File: src/rtl/gwct_cmd.sv
`timescale 1ns/1ps
// UART command parser: SYNC/CMD/ADDR/[DATA]/CSUM frames drive
// single-cycle register strobes and return an ACK, NAK or read byte.
module gwct_cmd #(
  parameter int unsigned TIMEOUT_CYC = 5_000_000
) (
  input  logic       clk,
  input  logic       rstn,
  input  logic [7:0] rx_data,
  input  logic       rx_valid,
  output logic [7:0] tx_data,
  output logic       tx_valid,
  input  logic       tx_ready,
  output logic [7:0] reg_addr,
  output logic [7:0] reg_wdata,
  output logic       reg_we,
  output logic       reg_re,
  input  logic [7:0] reg_rdata,
  output logic       frame_err
);

  typedef enum logic [2:0] {
    S_IDLE, S_CMD, S_ADDR, S_DATA,
    S_CSUM, S_EXEC, S_RDWAIT, S_RESP
  } state_t;

  localparam logic [7:0]  SYNC   = 8'hA5;
  localparam logic [7:0]  C_WR   = 8'h01;
  localparam logic [7:0]  C_RD   = 8'h02;
  localparam logic [7:0]  ACK    = 8'h06;
  localparam logic [7:0]  NAK    = 8'h15;
  localparam logic [31:0] TO_LIM = TIMEOUT_CYC;

  state_t      state_q, state_d;
  logic [31:0] timer_q, timer_d;
  logic [31:0] timer_inc;
  logic [7:0]  cmd_q, cmd_d;
  logic [7:0]  csum_q, csum_d;
  logic [7:0]  addr_q, addr_d;
  logic [7:0]  wdata_q, wdata_d;
  logic [7:0]  txd_q, txd_d;
  logic        err_q, err_d;
  logic        in_frame;
  logic        known;

  assign timer_inc = timer_q + 32'd1;
  assign known     = (cmd_q == C_WR) || (cmd_q == C_RD);
  assign in_frame  = (state_q == S_CMD) || (state_q == S_ADDR) ||
                     (state_q == S_DATA) || (state_q == S_CSUM);

  always_comb begin
    state_d = state_q;
    timer_d = 32'd0;
    cmd_d   = cmd_q;
    csum_d  = csum_q;
    addr_d  = addr_q;
    wdata_d = wdata_q;
    txd_d   = txd_q;
    err_d   = 1'b0;
    unique case (state_q)
      S_IDLE: begin
        if (rx_valid && rx_data == SYNC) state_d = S_CMD;
      end
      S_CMD: begin
        if (rx_valid) begin
          cmd_d   = rx_data;
          csum_d  = rx_data;
          state_d = S_ADDR;
        end
      end
      S_ADDR: begin
        if (rx_valid) begin
          addr_d  = rx_data;
          csum_d  = csum_q ^ rx_data;
          state_d = (cmd_q == C_WR) ? S_DATA : S_CSUM;
        end
      end
      S_DATA: begin
        if (rx_valid) begin
          wdata_d = rx_data;
          csum_d  = csum_q ^ rx_data;
          state_d = S_CSUM;
        end
      end
      S_CSUM: begin
        if (rx_valid) begin
          if (rx_data == csum_q && known) begin
            state_d = S_EXEC;
          end else begin
            txd_d   = NAK;
            err_d   = 1'b1;
            state_d = S_RESP;
          end
        end
      end
      S_EXEC: begin
        if (cmd_q == C_WR) begin
          txd_d   = ACK;
          state_d = S_RESP;
        end else begin
          state_d = S_RDWAIT;
        end
      end
      S_RDWAIT: begin
        txd_d   = reg_rdata;
        state_d = S_RESP;
      end
      S_RESP: begin
        if (tx_ready) state_d = S_IDLE;
      end
      default: state_d = S_IDLE;
    endcase
    // silence between frame bytes abandons the frame without a response
    if (in_frame && !rx_valid) begin
      timer_d = timer_inc;
      if (timer_inc >= TO_LIM) begin
        timer_d = 32'd0;
        err_d   = 1'b1;
        state_d = S_IDLE;
      end
    end
  end

  always_ff @(posedge clk or negedge rstn) begin
    if (!rstn) begin
      state_q <= S_IDLE;
      timer_q <= 32'd0;
      cmd_q   <= 8'h00;
      csum_q  <= 8'h00;
      addr_q  <= 8'h00;
      wdata_q <= 8'h00;
      txd_q   <= 8'h00;
      err_q   <= 1'b0;
    end else begin
      state_q <= state_d;
      timer_q <= timer_d;
      cmd_q   <= cmd_d;
      csum_q  <= csum_d;
      addr_q  <= addr_d;
      wdata_q <= wdata_d;
      txd_q   <= txd_d;
      err_q   <= err_d;
    end
  end

  assign tx_data   = txd_q;
  assign tx_valid  = (state_q == S_RESP) && tx_ready;
  assign reg_addr  = addr_q;
  assign reg_wdata = wdata_q;
  assign reg_we    = (state_q == S_EXEC) && (cmd_q == C_WR);
  assign reg_re    = (state_q == S_EXEC) && (cmd_q == C_RD);
  assign frame_err = err_q;

endmodule

File: config.mk
export PLATFORM = ihp-sg13g2
export DESIGN_NAME = gwct_cmd
export DESIGN_NICKNAME = d
export VERILOG_FILES = /design/src/rtl/gwct_cmd.sv
export SDC_FILE = /design/constraint.sdc
export NUM_CORES = 1
export LEC_CHECK = 0
export CAP_MARGIN = 20
export CORE_MARGIN = 24
export CORE_UTILIZATION = 45
export CTS_CLUSTER_SIZE = 4
export DETAILED_ROUTE_END_ITERATION = 8
export DONT_BUFFER_PORTS = 1
export GPL_TIMING_DRIVEN = 1
export PLACE_DENSITY_LB_ADDON = 0.08
export SETUP_SLACK_MARGIN = 0.3
export SLEW_MARGIN = 30
export SYNTH_ARGS = -nofsm -noshare
export SYNTH_HDL_FRONTEND = slang
export SYNTH_SLANG_ARGS = --single-unit
File: constraint.sdc
create_clock -name clk -period 2.39 [get_ports clk]
set_clock_uncertainty 0.1 [all_clocks]
set_input_delay 0.1195 -clock clk [delete_from_list [all_inputs] [get_ports clk]]
set_output_delay 0.1195 -clock clk [all_outputs]
set_load 0.1 [all_outputs]
==> results of run 1 <==
## final timing paths
kind,end,slack (ns),cells after the start
hold / removal,state_q[0],0.03,5
max in group asynchronous,timer_q[11],1.26,4
hold reg to reg,timer_q[5],0.21,2
min in group asynchronous,timer_q[16],0.36,2
setup / recovery,reg_we,0.50,4
setup reg to reg,tx_data[0],0.64,5
## cells by family after synthesis
| family | share of synthesized area |
|---|---|
| AND/OR/NAND/NOR | 0.211 |
| flip-flops | 0.549 |
| AO/OA/AOI/OAI | 0.0613 |
| XOR/XNOR | 0.0753 |
| multiplexers | 0.0789 |
| buffers and inverters | 0.0246 |
## per-stage QoR
stage	util	worst slack [ns]	area [sq um]	std cells	power (mW)
3_5_place_dp	0.474	0.632	5990	314	3.44
4_1_cts	0.535	0.330	6760	363	4.34
6_report	0.542	0.495	6840	374	4.30
5_1_grt	0.542	0.324	6840	374	4.49
2_1_floorplan	-	0.560	5980	310	3.28
3_3_place_gp	0.474	0.682	5990	314	3.43
## worst max-delay path, stage by stage (launching register included)
cell and delay [ns]:
dfrbpq_1 0.18, nor4_1 0.21, nand4_1 0.36, nor3_1 0.20
buf_1 0.39
## cell type report
class                   count  share of cell area
multi-input cells         222               0.372
repair buffers             43              0.0708
flip-flops and latches     67               0.480
clock inverters            13              0.0103
clock buffers              17              0.0573
inverters                  12             0.00955
## report_power, final
group          internal (mW)  total [mW]  switching [mW]
Combinational          0.332       0.642           0.310
Sequential              2.00        2.81           0.809
Clock                  0.520       0.843           0.323
## sequential cells by signal, summed over array words and instances, names as in the netlist
name and flops:
timer_q 23, cmd_q 8, csum_q 8, reg_addr 8
reg_wdata 8, tx_data 8, state_q 3, frame_err 1
## routing by layer
| layer | up-vias | share of wire | GRT usage |
|---|---|---|---|
| Metal1 | 1254 | - | - |
| Metal4 | 0 | 0.014 | 0 |
| Metal5 | - | 0 | 0 |
| Metal2 | 1144 | 0.55 | 0.140 |
| Metal3 | 38 | 0.44 | 0.0892 |
## placed cells by master, fill, tap and decap left out, types with 16 or more instances in the layout
master / instances
mux2_1: 26
dlygate4sd3_1: 19
nor3_1: 21
inv_1: 25
xnor2_1: 16
buf_1: 24
nand2_1: 36
dfrbpq_1: 67
buf_8: 16
==> qor.csv, run 1 <==
metric,value,unit
worst r2r src,cmd_q[6],
Final Hold Fails,0,
clock latency on the worst-skew pair,0.33,ns
maximum clock path buffer count,2,
Critical Path Start,cmd_q[6],
Post-CTS Setup Inserts,0,
fin nets,383,
CTS tree,built,
Layout area overhead,14.5,%
Reg area,3280,sq um
Min-Delay Startpoint,tx_ready,
Antenna Cells,0,
fmax,0.528,GHz
first-pass GRT wire length,16600,um
"Avg Cell Area, Syn",19.3,sq um
initial core utilization,0.473,
failing checks,max-fanout violations,
critical setup path kind,reg2out,
mapped cell area,5980,sq um
initial drt markers,167,
routed length per instance,28.6,um
Tcrit/Tclk final,0.793,
PortBufs,0,
largest net degree at the start of global routing,68,
initial antenna violation count,0,
PwrDens,628,nW/um^2
area occupied by multi-input gates,2550,sq um
"Slew Viols, Final",0,
outcome,finished with violations,
Synth Flop Type,dfrbpq_1,
max-fanout violation count,1,
Root Driver,buf_4,
Worst Max-Slew Pin Slew,0.601,ns
CTS buffer count,17,
synth cell count leaders,"dfrbpq_1, nand2_1, mux2_1",
Die Span X,163,um
top-count cell post-synth,dfrbpq_1,
Critical Path End Type,primary output,
Synth cell types,31,
Metal2 WL,5880,um
clk slew on worst S/H paths,0.03,ns
# hold bufs at CTS,19,
VDD IR max,6.41,mV
final setup fails,0,
Die ar.,26600,sq um
CP required,2.17,ns
Routed Antenna Nets,0,
share of layout cells above drive strength 1,0.0642,
row count,29,
Pre-antenna DRT Iters,4,
vias per cell,6.51,
# IOs,48,
"area leader, netlist",dfrbpq_1,
Synth warnings,1,
post-DP HPWL,7070,um
routed vias,2436,
Syn Inst Count,310,
DR DRC count,0,
area of the core,12600,sq um
max cap viols,0,
DR WL Metal4,152,um
critical path launch point type,flip-flop,
Critical Path Fanout Max,6,
final-layout fill cell count,679,
Metal3 routed WL,4660,um
HP Class,in2reg,
leakage power figure,404,nW
vias in the first global route,2564,
hold_ws,0.0282,ns
All-Layer GR Usage,0.0558,
synthesized flop and latch total,67,
slew margin rel.,0.760,
Post-CTS Resized,0,
Synthesized Nets,330,
Final TNS setup,0,ns
Die Span Y,163,um
Synth top area share,0.549,
Tap Cells,0,
Arrival @ worst endpoint,1.68,ns
placer congestion estimate,0.486,
synth top area cells,"dfrbpq_1, mux2_1, nand2_1",
htree depth,4,
"Seq/Total Area, Yosys",0.549,
grt ovf,0,
fin crit period,1.89,ns
WL final,10700,um
CTS sink count,67,
RSZ-0062 raised after global routing,no,
(Power assumes the default switching activity.)
==> inputs of run 2 (changes only) <==
==> constraint.sdc (replaced) <==
create_clock -name clk -period 1.85 [get_ports clk]
set_clock_uncertainty 0.1 [all_clocks]
set_input_delay 0.0925 -clock clk [delete_from_list [all_inputs] [get_ports clk]]
set_output_delay 0.0925 -clock clk [all_outputs]
set_load 0.1 [all_outputs]
==> qor.csv, run 2 (same netlist as run 1, synthesis figures left out) <==
metric,value,unit,change
DR DRC count,0,,unchanged
max cap viols,0,,unchanged
placer congestion estimate,0.484,,was 0.486
slew margin rel.,0.819,,was 0.760
htree depth,4,,unchanged
largest register by flop count,timer_q,,unchanged
top layer in use,Metal4,,unchanged
WL final,10400,um,was 10700 um
Pre-antenna DRT Iters,4,,unchanged
failing checks,max-fanout violations,,unchanged
Critical Path End Type,flip-flop,,was primary output
Tcrit/Tclk final,0.796,,
largest net degree at the start of global routing,68,,unchanged
Final TNS setup,0,ns,unchanged
vias in the first global route,2564,,unchanged
CTS sink count,67,,unchanged
routed vias,2393,,was 2436
grt ovf,0,,unchanged
"commonest non-fill, non-tap cell in the layout",dfrbpq_1,,unchanged
VDD IR max,8.31,mV,was 6.41 mV
CP required,1.93,ns,was 2.17 ns
initial core utilization,0.473,,unchanged
post-DP HPWL,7090,um,was 7070 um
critical setup path kind,reg2reg,,was reg2out
# IOs,48,,unchanged
Critical Path Fanout Max,8,,was 6
final setup fails,0,,unchanged
max-fanout violation count,2,,was 1
initial drt markers,85,,was 167
Root Driver,buf_4,,unchanged
area of the core,12600,sq um,unchanged
fmax,0.679,GHz,
Layout area overhead,17.4,%,was 14.5%
Die Span X,163,um,unchanged
"Slew Viols, Final",0,,unchanged
outcome,finished with violations,,unchanged
Tap Cells,0,,unchanged
vias per cell,6.26,,was 6.51
Antenna Cells,0,,unchanged
DR WL Metal4,145,um,was 152 um
fin crit period,1.47,ns,
CTS buffer count,17,,unchanged
Metal3 routed WL,4410,um,was 4660 um
maximum clock path buffer count,2,,unchanged
Routed Antenna Nets,0,,unchanged
Metal2 WL,5800,um,was 5880 um
Die ar.,26600,sq um,unchanged
Arrival @ worst endpoint,1.56,ns,was 1.68 ns
PortBufs,0,,unchanged
leakage power figure,396,nW,was 404 nW
HP Class,in2reg,,unchanged
clock latency on the worst-skew pair,0.33,ns,about the same
final core occ,0.555,,was 0.542
first-pass GRT wire length,17000,um,was 16600 um
initial antenna violation count,0,,unchanged
CTS tree,built,,unchanged
PwrDens,797,nW/um^2,was 628 nW/um^2
fin nets,391,,was 383
Worst Max-Slew Pin Slew,0.453,ns,was 0.601 ns
row count,29,,unchanged
Die Span Y,163,um,unchanged
Final Hold Fails,0,,unchanged
share of layout cells above drive strength 1,0.0995,,was 0.0642
RSZ-0062 raised after global routing,yes,,was no
All-Layer GR Usage,0.0574,,was 0.0558
critical path launch point type,flip-flop,,unchanged
number of flip-flops in the largest register,23,,unchanged
most frequent cells in the layout,"dfrbpq_1, nand2_1, mux2_1",,unchanged
routed length per instance,27.1,um,was 28.6 um
clk slew on worst S/H paths,0.03,ns,about the same
run 2: worst paths after layout:
check                           start           to  slack, ns  cells after the start
setup / recovery           state_q[0]   timer_q[5]       0.38                      6
hold / removal             rx_data[4]   state_q[0]      0.009                      5
setup reg to reg           state_q[0]   timer_q[5]       0.38                      6
hold reg to reg            timer_q[5]   timer_q[5]       0.20                      2
max in group asynchronous        rstn  timer_q[12]       1.25                      2
min in group asynchronous        rstn   tx_data[7]       0.36                      2
run 2: cell type report:
cell class	count	area (sq um)
clock buffer	17	392
clock inverter	13	70.8
fill	664	5610
inverter	12	65.3
multi-input combinational	222	2570
sequential	67	3280
timing repair buffer	51	628
run 2: metrics by stage:
step | std cells | total power, mW | area (sq um) | setup slack, ns | hold slack, ns
2_1_floorplan | 310 | 4.24 | 5980 | 0.423 | 0.0895
3_3_place_gp | 321 | 4.44 | 6050 | 0.238 | 0.108
3_5_place_dp | 321 | 4.45 | 6050 | 0.147 | 0.116
4_1_cts | 373 | 5.60 | 6860 | 0.304 | -0.225
5_1_grt | 382 | 5.86 | 7010 | 0.262 | 0.0201
6_report | 382 | 5.59 | 7010 | 0.378 | 0.00852
run 2: routing by layer:
layer   vias to the layer above  track usage
Metal5                        -            0
Metal3                       31       0.0877
Metal1                     1276            -
Metal2                     1086        0.149
Metal4                        0            0
run 2: worst max-delay path, stage by stage (launching register included):
cell and delay [ns]:
dfrbpq_1 0.24, nor2_1 0.22, xnor2_1 0.15, nand3_1 0.10
buf_1 0.17, buf_1 0.19, nor4_1 0.16
run 2: power breakdown:
| group | internal (mW) | total, mW | switching (mW) |
|---|---|---|---|
| Combinational | 0.459 | 0.861 | 0.403 |
| Clock | 0.672 | 1.09 | 0.417 |
| Sequential | 2.59 | 3.64 | 1.05 |
run 2: timing repair:
action / CTS / global route
setup buffers: 4 / 7
endpoints found under the hold margin: 114 / 67
resized for setup: 5 / 10
endpoints found under the setup margin: 28 / 26
cloned: 0 / 0
hold buffers: 18 / 2
pin swaps: 3 / 6
